File: src/rtl/morra_pkg.sv
// Shared codes and constants for the morra tournament scorekeeper.
package morra_pkg;
  typedef enum logic [1:0] {
    NESSUNO = 2'b00,
    G1      = 2'b01,
    G2      = 2'b10,
    PARI    = 2'b11
  } esito_t;

  typedef enum logic [1:0] {
    IDLE  = 2'b00,
    GIOCO = 2'b01,
    FINE  = 2'b10
  } stato_torneo_t;

  localparam int TARGET_MIN = 1;
endpackage

File: src/rtl/morra_sat_cnt.sv
// Saturating up-counter with synchronous clear; holds at all-ones instead of wrapping.
module morra_sat_cnt #(
  parameter int W = 4
) (
  input  logic         clk,
  input  logic         rst,
  input  logic         clr,
  input  logic         inc,
  output logic [W-1:0] cnt
);
  always_ff @(posedge clk) begin
    if (rst || clr)
      cnt <= '0;
    else if (inc && (cnt != '1))
      cnt <= cnt + W'(1);
  end
endmodule

File: src/rtl/morra_torneo.sv
// Tournament scorekeeper fed by the MorraCinese FSMD; 1-cycle registered outputs.
// Optional outcome history enabled by MORRA_STORICO_EN.
module morra_torneo
  import morra_pkg::*;
#(
  parameter int CNT_W = 4,
  parameter int MAN_W = 8
`ifdef MORRA_STORICO_EN
  , parameter int STORIA_DEPTH = 8
`endif
) (
  input  logic             clk,
  input  logic             rst,
  input  logic [1:0]       MANCHE,
  input  logic [1:0]       PARTITA,
  input  logic             NUOVO_TORNEO,
  input  logic [2:0]       OBIETTIVO,
  output logic [CNT_W-1:0] VITTORIE_G1,
  output logic [CNT_W-1:0] VITTORIE_G2,
  output logic [CNT_W-1:0] PAREGGI,
  output logic [MAN_W-1:0] MANCHE_TOT,
  output logic [1:0]       TORNEO,
  output logic             ATTIVO
`ifdef MORRA_STORICO_EN
  , output logic [2*STORIA_DEPTH-1:0] STORICO
`endif
);
  stato_torneo_t   stato;
  logic [2:0]      target;
  logic            prev_fine;
  logic            fine, conta;
  logic            inc_g1, inc_g2, inc_pa, inc_man;
  logic            hit_g1, hit_g2;
  logic [CNT_W-1:0] g1_next, g2_next;

  // A result held for several cycles is one partita; 00 in between re-arms detection.
  assign fine    = (PARTITA != NESSUNO) && !prev_fine;
  assign conta   = (stato == GIOCO) && fine && !NUOVO_TORNEO;
  assign inc_g1  = conta && (PARTITA == G1);
  assign inc_g2  = conta && (PARTITA == G2);
  assign inc_pa  = conta && (PARTITA == PARI);
  assign inc_man = (stato == GIOCO) && !NUOVO_TORNEO && (MANCHE != NESSUNO);

  assign g1_next = (VITTORIE_G1 == '1) ? VITTORIE_G1 : VITTORIE_G1 + CNT_W'(1);
  assign g2_next = (VITTORIE_G2 == '1) ? VITTORIE_G2 : VITTORIE_G2 + CNT_W'(1);
  assign hit_g1  = inc_g1 && (32'(g1_next) >= 32'(target));
  assign hit_g2  = inc_g2 && (32'(g2_next) >= 32'(target));

  morra_sat_cnt #(.W(CNT_W)) u_cnt_g1 (.clk(clk), .rst(rst), .clr(NUOVO_TORNEO), .inc(inc_g1),  .cnt(VITTORIE_G1));
  morra_sat_cnt #(.W(CNT_W)) u_cnt_g2 (.clk(clk), .rst(rst), .clr(NUOVO_TORNEO), .inc(inc_g2),  .cnt(VITTORIE_G2));
  morra_sat_cnt #(.W(CNT_W)) u_cnt_pa (.clk(clk), .rst(rst), .clr(NUOVO_TORNEO), .inc(inc_pa),  .cnt(PAREGGI));
  morra_sat_cnt #(.W(MAN_W)) u_cnt_mt (.clk(clk), .rst(rst), .clr(NUOVO_TORNEO), .inc(inc_man), .cnt(MANCHE_TOT));

  always_ff @(posedge clk) begin
    if (rst) begin
      stato     <= IDLE;
      TORNEO    <= NESSUNO;
      ATTIVO    <= 1'b0;
      target    <= 3'(TARGET_MIN);
      prev_fine <= 1'b0;
    end else begin
      prev_fine <= (PARTITA != NESSUNO);
      if (NUOVO_TORNEO) begin
        stato  <= GIOCO;
        ATTIVO <= 1'b1;
        TORNEO <= NESSUNO;
        target <= (OBIETTIVO == 3'd0) ? 3'(TARGET_MIN) : OBIETTIVO;
      end else if (hit_g1) begin
        stato  <= FINE;
        ATTIVO <= 1'b0;
        TORNEO <= G1;
      end else if (hit_g2) begin
        stato  <= FINE;
        ATTIVO <= 1'b0;
        TORNEO <= G2;
      end
    end
  end

`ifdef MORRA_STORICO_EN
  // Newest counted partita code enters at the bottom.
  always_ff @(posedge clk) begin
    if (rst || NUOVO_TORNEO)
      STORICO <= '0;
    else if (conta)
      STORICO <= {STORICO[2*STORIA_DEPTH-3:0], PARTITA};
  end
`endif
endmodule
File: config.mk
export PLATFORM = asap7
export DESIGN_NAME = morra_torneo
export DESIGN_NICKNAME = d
export VERILOG_FILES = /design/src/rtl/morra_pkg.sv /design/src/rtl/morra_sat_cnt.sv /design/src/rtl/morra_torneo.sv
export SDC_FILE = /design/constraint.sdc
export NUM_CORES = 1
export LEC_CHECK = 0
export BUFFER_PORTS_ARGS = -buffer_cell BUFx2_ASAP7_75t_R
export CAP_MARGIN = 20
export CORE_UTILIZATION = 35
export CORNER = TC
export CTS_CLUSTER_SIZE = 24
export DETAILED_ROUTE_END_ITERATION = 12
export PLACE_DENSITY_LB_ADDON = 0.12
export SETUP_SLACK_MARGIN = 40.0
export SLEW_MARGIN = 20
export SYNTH_ARGS = -nofsm -noshare
export SYNTH_HDL_FRONTEND = slang
export SYNTH_SLANG_ARGS = --single-unit
File: constraint.sdc
# times in ps, capacitances in fF
create_clock -name clk -period 380 [get_ports clk]
set_input_delay 0 -clock clk [delete_from_list [all_inputs] [get_ports clk]]
set_output_delay 0 -clock clk [all_outputs]
set_load 3 [all_outputs]
==> summary.txt, run 1 <==
Arr. time, crit path: 303 ps
# fillers: 305
largest family of logic cells by synthesized area: simple AND/OR/NAND/NOR gates
die height: 9.774 um
ANT cells: 0
synthesized-area fraction occupied by adder cells: 1.241%
compound-gate portion of the synthesized area: 17.37%
Layout area overhead: 24.19%
global-route wire length before repair: 712 um
unrepaired setup endpoints after global routing: false
post-synthesis simple-gate area fraction: 29.98%
Post-Syn Area: 21.16 um^2
yosys warns: 1
r2r setup slk: 116 ps
WL M2: 171 um
Reg2Reg Depth: 5
RR Startpoint: u_cnt_mt.cnt[0]
final hold slack: 3.855 ps
vias post-DR: 1663
Pwr Density: 5551 mW/mm^2
Final Skew: 5.564 ps
mean routed wirelength per cell: 1.555 um
clock-pin slew of the registers on the worst-case setup and hold paths: 46 ps
fin crit period: 264.4 ps
All-Layer GR Usage: 5.587%
most frequent cells in the layout: BUFx2 (51), INVx1 (30), DFFHQNx1 (28), NAND2x1 (12), OR3x1 (11)
sequential area share after synthesis: 38.59%
Relative slew margins: 61.36%
Critical Path End Type: flop
reg2reg end: u_cnt_mt.cnt[7]
total power: 145.9 uW
share of layout cells above drive strength 1: 38.99%
initial drt markers: 31
total of max-cap violations: 0
drt total wl: 426 um
RePlAce Congestion: 0.5175
fin cells: 274
Layout Nets: 229
Worst-Skew Late Latency: 52 ps
Syn Area/Cell: 0.1244 um^2
DP Cell Count: 254
final core occ: 45.01%
WL M4: 30 um
CTS buffer count: 3
crit-path max FO: 5
hold path cells: 5
Post-DRT Antenna Nets: 0
TritonCTS clock tree: built
die area: 95.53 um^2
GRT overflow: 0
Ports: 33
Initial Util: 36.24%
Clock Sinks: 28
die width: 9.774 um
largest net degree at the start of global routing: 19
worst min path class: in -> reg
final setup TNS: 0 ps
Initial DRT Pass Iterations: 4
count of cell types in the netlist: 31
IO Port Bufs: 32
std cell rows: 28
Worst Setup SP: u_cnt_mt.cnt[0]
worst path required time: 418 ps
hpwl dp: 327.5 um
Mapped Cells: 170
FF+latch count, synth: 28
CP Launch Type: flop
Least-Margin Pin Slew: 123.7 ps
H-tree Lvls: 1
final worst-path cycle share: 69.58%
clk root buf: BUFx2
VDD IR max: 1.578 mV
critical path class: reg -> reg
commonest non-fill, non-tap cell in the layout: BUFx2
footprint of the multi-input gates: 11.15 um^2
endpoints failing hold: 0
Reg area: 8.165 um^2
DR vias/cell: 6.069
XOR/XNOR Fraction of Synth Area: 4.135%
drc violations: 0
status: complete, no violations
max-slew violation count: 0
Pleak: 23.29 nW
core region area: 58.38 um^2
number of global-route vias before repair: 1644
number of setup buffers added after CTS: 0
syn nets: 180
CP endpoint: u_cnt_mt.cnt[7]
Longest Clk Path Bufs: 2
WL M3: 207 um
Final Setup Violations: 0
fmax: 3.782 GHz
-- cell type report --
cell class | instances | share of cell area, %
clock buffers | 4 | 1.276
flip-flops and latches | 28 | 31.08
multi-input cells | 105 | 42.45
well taps | 56 | 6.215
repair buffers | 48 | 13.32
inverters | 33 | 5.660
-- worst max-delay path: stages, from the launching register on --
cell	delay (ps)
DFFHQNx1	73
OR2x2	30
OR5x1	60
OR3x1	42
OR3x1	33
AOI21x1	12
-- where the power goes --
group | total, mW | internal, mW | switching, mW
Combinational | 0.0170 | 0.00843 | 0.00854
Clock | 0.0391 | 0.0130 | 0.0261
Sequential | 0.0897 | 0.0878 | 0.00195
-- synth_stat cells --
cell type | n | share of area, %
OA31x2 | 1 | 1.0
OA21x2 | 4 | 1.9
DFFHQNx1 | 28 | 39
AO32x1 | 2 | 1.1
OAI21x1 | 2 | 1.1
AOI21x1 | 4 | 2.2
NOR2x1 | 8 | 3.3
AND5x1 | 1 | 0.55
OA211x2 | 9 | 5.0
AO221x1 | 1 | 0.69
BUFx4f | 1 | 0.55
OR4x1 | 8 | 3.9
AND2x2 | 6 | 2.5
MAJx2 | 2 | 1.2
AND3x1 | 8 | 3.3
AOI22x1 | 1 | 0.69
AO211x2 | 1 | 1.1
AO22x1 | 1 | 0.62
OR2x2 | 6 | 2.5
OR3x1 | 11 | 4.5
BUFx2 | 2 | 0.69
XNOR2x1 | 5 | 4.1
AND4x1 | 2 | 0.96
OA22x2 | 1 | 0.69
INVx2 | 3 | 0.83
NOR3x1 | 1 | 0.76
OR5x1 | 5 | 2.8
INVx1 | 30 | 6.2
AO21x1 | 3 | 1.2
NAND2x1 | 12 | 5.0
BUFx3 | 1 | 0.41
-- how the worst min path moves through the flow --
stage,startpoint,end,slack (ps)
after floorplan,PARTITA[1],prev_fine,11
final,OBIETTIVO[2],target[0],4
after detailed placement,PARTITA[1],prev_fine,35
after CTS,OBIETTIVO[2],target[0],2
after global routing,OBIETTIVO[1],target[0],2
after global placement,PARTITA[1],prev_fine,35
-- cells by family after synthesis --
kind of cell | Yosys count
flip-flops | 28
adder cells (fa/ha/maj) | 2
XOR/XNOR | 5
buffers and inverters | 37
AO/OA/AOI/OAI | 30
AND/OR/NAND/NOR | 68
-- timing repair --
| action | in CTS | in global routing |
|---|---|---|
| gates resized for setup | 0 | 0 |
| hold endpoints to repair | 17 | 0 |
| hold buffers | 16 | 0 |
-- flip-flops by register name (all words and copies together) (netlist names), 2 cells and up --
signal	count
u_cnt_g2.cnt	4
u_cnt_mt.cnt	8
target	3
u_cnt_g1.cnt	4
TORNEO	2
u_cnt_pa.cnt	4
-- through the flow --
stage          setup WS [ps]  instance area, um^2
2_1_floorplan          132.1                21.16
3_3_place_gp           123.8                24.77
3_5_place_dp           120.5                24.77
4_1_cts                116.3                26.27
5_1_grt                110.4                26.27
6_report               115.6                26.27
-- per-layer routing --
layer / share of wire (%) / vias to the layer above / global-route usage [%]
M6: 0 / 0 / 0
M2: 40 / 887 / 11.87
M5: 3.8 / 0 / 2.096
M3: 49 / 89 / 11.43
M4: 7.0 / 18 / 1.718
M1: - / 669 / -
M7: 0 / - / 0
(Power assumes the default switching activity.)
==> run 2, diff against run 1 <==
--- a/config.mk
+++ b/config.mk
@@ -5,6 +5,7 @@
 export SDC_FILE = /design/constraint.sdc
 export NUM_CORES = 1
 export LEC_CHECK = 0
+export ABC_AREA = 1
 export BUFFER_PORTS_ARGS = -buffer_cell BUFx2_ASAP7_75t_R
 export CAP_MARGIN = 20
 export CORE_UTILIZATION = 35
==> constraint.sdc (replaced) <==
# times in ps, capacitances in fF
create_clock -name clk -period 230 [get_ports clk]
set_input_delay 0 -clock clk [delete_from_list [all_inputs] [get_ports clk]]
set_output_delay 0 -clock clk [all_outputs]
set_load 3 [all_outputs]
==> summary.txt, run 2 <==
total of max-cap violations: 0 (unchanged)
Critical Path End Type: flop
WL M4: 31 um (+3.3%)
ys flop type: DFFHQNx1
Ports: 33 (unchanged)
most frequent cells in the layout: BUFx2 (54), DFFHQNx1 (27), INVx1 (21), BUFx3 (20), NOR2x1 (18)
global-route wire length before repair: 736 um (+3.4%)
TritonCTS clock tree: built
CP Launch Type: flop
commonest cells in the netlist: DFFHQNx1 (28), INVx1 (22), NOR2x1 (19)
drt total wl: 447 um (+4.9%)
Post-Syn Area: 22.05 um^2 (+4.2%)
total power: 247.2 uW (+69%)
final hold slack: 2.422 ps (-1.433 ps)
GRT overflow: 0 (unchanged)
top-count cell post-synth: DFFHQNx1
IO Port Bufs: 32 (unchanged)
Final Setup Violations: 1 (+1)
vias post-DR: 1755 (+5.5%)
max-slew violation count: 0 (unchanged)
WL M2: 176 um (+2.9%)
die height: 9.936 um (+1.7%)
Worst Setup SP: ATTIVO
Clock Sinks: 28 (unchanged)
Final Skew: 7.168 ps (+1.605 ps)
die area: 98.72 um^2 (+3.3%)
Int Power: 180.5 uW (+65%)
initial drt markers: 14 (-55%)
Final WS setup: -0.8419 ps (-116.4 ps)
Hold Path Origin: NUOVO_TORNEO
crit-path max FO: 5 (unchanged)
Mapped Cells: 179 (+5.3%)
fin crit period: 230.8 ps (-33.58 ps)
fin cells: 318 (+16%)
die width: 9.936 um (+1.7%)
Initial DRT Pass Iterations: 2 (-2)
Arr. time, crit path: 273 ps (-30 ps)
worst path required time: 272 ps (-146 ps)
failing checks: setup timing
Seq pwr share: 59.5% (-2.0 points)
H-tree Lvls: 1 (unchanged)
core region area: 61.73 um^2 (+5.7%)
Post-DRT Antenna Nets: 0 (unchanged)
Layout Nets: 271 (+18%)
critical-path cell list: INVx3 > AND3x4 > BUFx6f > AND3x4 > OAI21x1 > AOI21x1 > OA21x2
std cell rows: 29 (+3.6%)
RR Startpoint: ATTIVO
Cell Area, Placed: 27.32 um^2 (+10%)
count of cell types in the netlist: 25 (-19%)
Reg with most FFs: u_cnt_mt.cnt
Pleak: 32.89 nW (+41%)
hpwl dp: 329.3 um (+0.55%)
VDD IR max: 2.188 mV (+39%)
CP peak stage delay: 66 ps (-7 ps)
Reg area: 8.179 um^2 (+0.18%)
Pwr Density: 7905 mW/mm^2 (+42%)
mean routed wirelength per cell: 1.406 um (-9.6%)
Least-Margin Pin Slew: 124.5 ps (+0.8193 ps)
clock share of power: 25.1% (-1.7 points)
syn nets: 189 (+5.0%)
asr flop ratio synth: 0% (unchanged)
yosys warns: 1 (unchanged)
final setup TNS: -0.8419 ps (-0.8419 ps)
Worst-Skew Late Latency: 55 ps (+2 ps)
Layout area overhead: 41.86%
fmax: 4.332 GHz (+15%)
clock-pin slew of the registers on the worst-case setup and hold paths: 53 ps (+7 ps)
Longest Clk Path Bufs: 2 (unchanged)
CTS buffer count: 3 (unchanged)
ANT cells: 0 (unchanged)
status: finished, violations left
WL M3: 224 um (+8.2%)
Comb pwr share: 15.5% (+3.9 points)
design area: 31.27 um^2 (+19%)
unrepaired setup endpoints after global routing: true
Syn Area/Cell: 0.1232 um^2 (-1.0%)
DR vias/cell: 5.519 (-9.1%)
net switching power figure: 66.70 uW (+82%)
All-Layer GR Usage: 5.695% (+0.11 points)
ranking of synthesized cells by area: DFFHQNx1 (37%), AOI21x1 (9.0%), NOR2x1 (7.5%)
Worst path most repeated cell: AND3x4
RePlAce Congestion: 0.5204 (+0.56%)
commonest non-fill, non-tap cell in the layout: BUFx2
drc violations: 0 (unchanged)
endpoints failing hold: 0 (unchanged)
CP max-delay cell: DFFHQNx1
number of global-route vias before repair: 1713 (+4.2%)
footprint of the multi-input gates: 12.64 um^2 (+13%)
share of layout cells above drive strength 1: 52.31% (+13 points)
Synth top area share: 37.04% (-1.6 points)
area leader, netlist: DFFHQNx1
critical path class: reg -> reg
final worst-path cycle share: 100.4% (+31 points)
Net Sw Frac: 26.98% (+1.9 points)
clk root buf: BUFx2
Initial Util: 35.71% (-0.53 points)
# fillers: 352 (+15%)
Relative slew margins: 61.10% (-0.26 points)
sequential area share after synthesis: 37.04% (-1.6 points)
largest net degree at the start of global routing: 17 (-2)
DP Cell Count: 278 (+9.4%)
FF+latch count, synth: 28 (unchanged)
worst min path class: in -> reg
max reg flops: 8 (unchanged)
## run 2: final timing paths
| check | cells past startpoint | end | slack [ps] |
|---|---|---|---|
| setup / recovery | 7 | u_cnt_g1.cnt[0] | -0.8 |
| hold reg to reg | 1 | u_cnt_pa.cnt[3] | 53 |
| hold / removal | 5 | ATTIVO | 2 |
| setup reg to reg | 7 | u_cnt_g1.cnt[0] | -0.8 |
## run 2: kinds of logic (layout without fill, tap and decap cells)
logic type | count (synthesis) | after routing | share of synthesized area (%)
simple gates | 66 | 66 | 28.24
compound gates | 48 | 48 | 24.74
buf+inv | 35 | 116 | 8.532
flops | 28 | 28 | 37.04
xor+xnor | 2 | 2 | 1.455
## run 2: power by group through the flow
stage | Combinational (mW) | Sequential (mW) | Clock, mW
detailed placement | 0.0270 | 0.154 | 0
floorplan | 0.0195 | 0.153 | 0
finish | 0.0382 | 0.147 | 0.0620
CTS | 0.0362 | 0.147 | 0.0643
global placement | 0.0267 | 0.154 | 0
global route | 0.0399 | 0.147 | 0.0678
## run 2: area by class of cell
| type | count | area share, % |
|---|---|---|
| Multi-Input combinational cell | 116 | 40.42 |
| Sequential cell | 28 | 26.15 |
| Timing Repair Buffer | 81 | 22.14 |
| Tap cell | 58 | 5.408 |
| Inverter | 31 | 4.942 |
| Clock buffer | 3 | 0.6993 |
| Clock inverter | 1 | 0.2331 |
## run 2: routing by layer
layer  share of wire (%)  up-vias  GRT usage [%]
M2                    39      934          11.94
M5                   3.1        0          1.898
M6                     0        0              0
M4                   6.9       21          1.944
M1                     -      737              -
M3                    50       63          11.81
M7                     0        -              0
## run 2: through the flow
step	utilization [%]	setup WS (ps)
6_report	50.66	-0.8419
4_1_cts	48.80	0.2256
3_5_place_dp	44.26	-1.884
2_1_floorplan	-	-9.952
5_1_grt	50.66	-6.232
3_3_place_gp	44.26	0.6959
## run 2: critical path: cells and delay by family, from the launching register on
family | cells | cell delay (ps)
buffers and inverters | 2 | 30
AOI/OAI and AO/OA | 3 | 65
and+or+nand+nor | 2 | 55
DFF | 1 | 66
## run 2: timing repair
action	CTS	global route
setup buffers	7	8
hold buffers	21	0
endpoints found under the hold margin	7	0
resized for setup	8	11
setup endpoints to repair	24	29
pin swaps	6	10
==> run 3, diff against run 2 <==
==> constraint.sdc (replaced) <==
# times in ps, capacitances in fF
create_clock -name clk -period 230 [get_ports clk]
set_input_delay 0 -clock clk [delete_from_list [all_inputs] [get_ports clk]]
set_output_delay 0 -clock clk [all_outputs]
set_load 1 [all_outputs]
==> summary.txt, run 3 (synthesized netlist as in run 2, its figures left out) <==
CTS buffer count: 3 (unchanged)
Pwr Density: 7950 mW/mm^2 (+0.57%)
Initial DRT Pass Iterations: 3 (+1)
Arr. time, crit path: 271 ps (-2 ps)
DR vias/cell: 5.465 (-0.97%)
vias post-DR: 1738 (-0.97%)
critical path class: reg -> reg
worst path required time: 268 ps (-5 ps)
final worst-path cycle share: 101.6% (+1.2 points)
total power: 247.9 uW (+0.29%)
Seq pwr share: 59.4% (about the same)
WL M2: 173 um (-1.7%)
fin cells: 318 (unchanged)
CP Launch Type: flop
failing checks: setup timing
global-route wire length before repair: 739 um (+0.41%)
Net Sw Frac: 27.01% (about the same)
final core occ: 50.52% (-0.14 points)
Relative slew margins: 62.08% (+0.98 points)
Ports: 33 (unchanged)
unrepaired setup endpoints after global routing: true
DP Cell Count: 280 (+0.72%)
r2r setup slk: -4 ps (-3 ps)
worst min path class: in -> reg
initial drt markers: 18 (+4)
WL M3: 227 um (+1.3%)
die area: 98.72 um^2 (unchanged)
Final Setup Violations: 1 (unchanged)
GRT overflow: 0 (unchanged)
TritonCTS clock tree: built
# fillers: 339 (-3.7%)
IO Port Bufs: 32 (unchanged)
total of max-cap violations: 0 (unchanged)
crit-path max FO: 4 (-1)
mean routed wirelength per cell: 1.390 um (-1.1%)
clock-pin slew of the registers on the worst-case setup and hold paths: 54 ps (about the same)
RR Startpoint: ATTIVO
Longest Clk Path Bufs: 2 (unchanged)
reg2reg end: u_cnt_g2.cnt[1]
max-slew violation count: 0 (unchanged)
ANT cells: 0 (unchanged)
max reg flops: 8 (unchanged)
fmax: 4.279 GHz (-1.2%)
number of global-route vias before repair: 1743 (+1.8%)
commonest non-fill, non-tap cell in the layout: BUFx2
Comb pwr share: 15.3% (-0.2 points)
drt total wl: 442 um (-1.1%)
Hold Path Origin: NUOVO_TORNEO
Layout area overhead: 41.47%
Pleak: 32.72 nW (-0.50%)
hpwl dp: 330.9 um (+0.49%)
Worst-Skew Late Latency: 55 ps (about the same)
std cell rows: 29 (unchanged)
Int Power: 180.9 uW (+0.26%)
largest net degree at the start of global routing: 17 (unchanged)
share of layout cells above drive strength 1: 51.92% (-0.38 points)
Least-Margin Pin Slew: 121.4 ps (-3.121 ps)
footprint of the multi-input gates: 12.58 um^2 (-0.46%)
Layout Nets: 271 (unchanged)
die width: 9.936 um (unchanged)
die height: 9.936 um (unchanged)
drc violations: 0 (unchanged)
hold endpoint: ATTIVO
Critical Path End Type: flop
WL M4: 25 um (-19%)
net switching power figure: 66.96 uW (+0.39%)
status: finished, violations left
core region area: 61.73 um^2 (unchanged)
Reg area: 8.179 um^2 (unchanged)
fin crit period: 233.7 ps (+2.857 ps)
clock share of power: 25.3% (+0.2 points)
Final WS setup: -3.699 ps (-2.857 ps)
VDD IR max: 2.522 mV (+15%)
Reg2Reg Depth: 7 (unchanged)
Final Skew: 6.394 ps (-0.7744 ps)
Reg with most FFs: u_cnt_mt.cnt
endpoints failing hold: 0 (unchanged)
clk root buf: BUFx2
Initial Util: 35.71% (unchanged)
RePlAce Congestion: 0.5349 (+2.8%)
H-tree Lvls: 1 (unchanged)
most frequent cells in the layout: BUFx2 (52), DFFHQNx1 (27), BUFx3 (23), INVx1 (21), NOR2x1 (19)
Clock Sinks: 28 (unchanged)
Post-DRT Antenna Nets: 0 (unchanged)
All-Layer GR Usage: 5.806% (+0.11 points)
hold path cells: 5 (unchanged)
-- run 3: power groups by stage --
stage          combinational, mW  sequential, mW  clock (mW)
2_1_floorplan             0.0190           0.153           0
3_3_place_gp              0.0267           0.154           0
3_5_place_dp              0.0270           0.154           0
4_1_cts                   0.0362           0.147      0.0639
5_1_grt                   0.0398           0.147      0.0671
6_report                  0.0380           0.147      0.0627
-- run 3: routing by layer --
metal	GRT usage, %	share of wire [%]	vias to the layer above
M1	-	-	737
M2	11.37	39	914
M5	1.941	3.6	0
M6	0	0	0
M7	0	0	-
M3	12.95	51	60
M4	1.696	5.7	27
-- run 3: what timing repair did --
action	4_1_cts	5_1_grt
gates resized for setup	10	6
pin swaps	18	7
hold endpoints to repair	6	0
hold buffers	20	0
setup buffers	10	4
setup endpoints to repair	25	26
cloned	0	0
-- run 3: worst max path at each step --
stage	start	to	slack (ps)	depth (start not counted)
after floorplan	u_cnt_mt.cnt[1]	u_cnt_mt.cnt[3]	-8	6
after global placement	u_cnt_mt.cnt[0]	u_cnt_mt.cnt[3]	-3	6
after detailed placement	u_cnt_mt.cnt[1]	u_cnt_mt.cnt[3]	-8	6
after CTS	u_cnt_g1.cnt[0]	TORNEO[0]	-5	7
after global routing	ATTIVO	u_cnt_g2.cnt[1]	-11	7
final	ATTIVO	u_cnt_g2.cnt[1]	-4	7
-- run 3: critical path: stages, from the launching register on --
cell and delay [ps]:
DFFHQNx1 67, INVx3 12, AND3x4 27, BUFx6f 18, AND3x4 29, OAI21x1 20
AO21x1 28, AOI21x1 13
-- run 3: final cells by class --
cell class	instances	area share, %
clock buffer	3	0.7013
clock inverter	1	0.2338
inverter	31	4.956
multi-input combinational	116	40.35
sequential	28	26.23
tap	58	5.423
timing repair buffer	81	22.11
-- run 3: metrics by stage --
step | worst slack (ps) | cell area [um^2] | TNS [ps] | hold slack [ps]
finish | -3.699 | 31.19 | -3.699 | 1.943
global route | -10.78 | 31.19 | -50.09 | 0.1081
CTS | -5.048 | 30.63 | -10.71 | 1.903
detailed placement | -8.326 | 27.50 | -15.72 | 19.84
global placement | -2.666 | 27.50 | -2.666 | 19.37
floorplan | -8.483 | 22.42 | -9.421 | -5.291
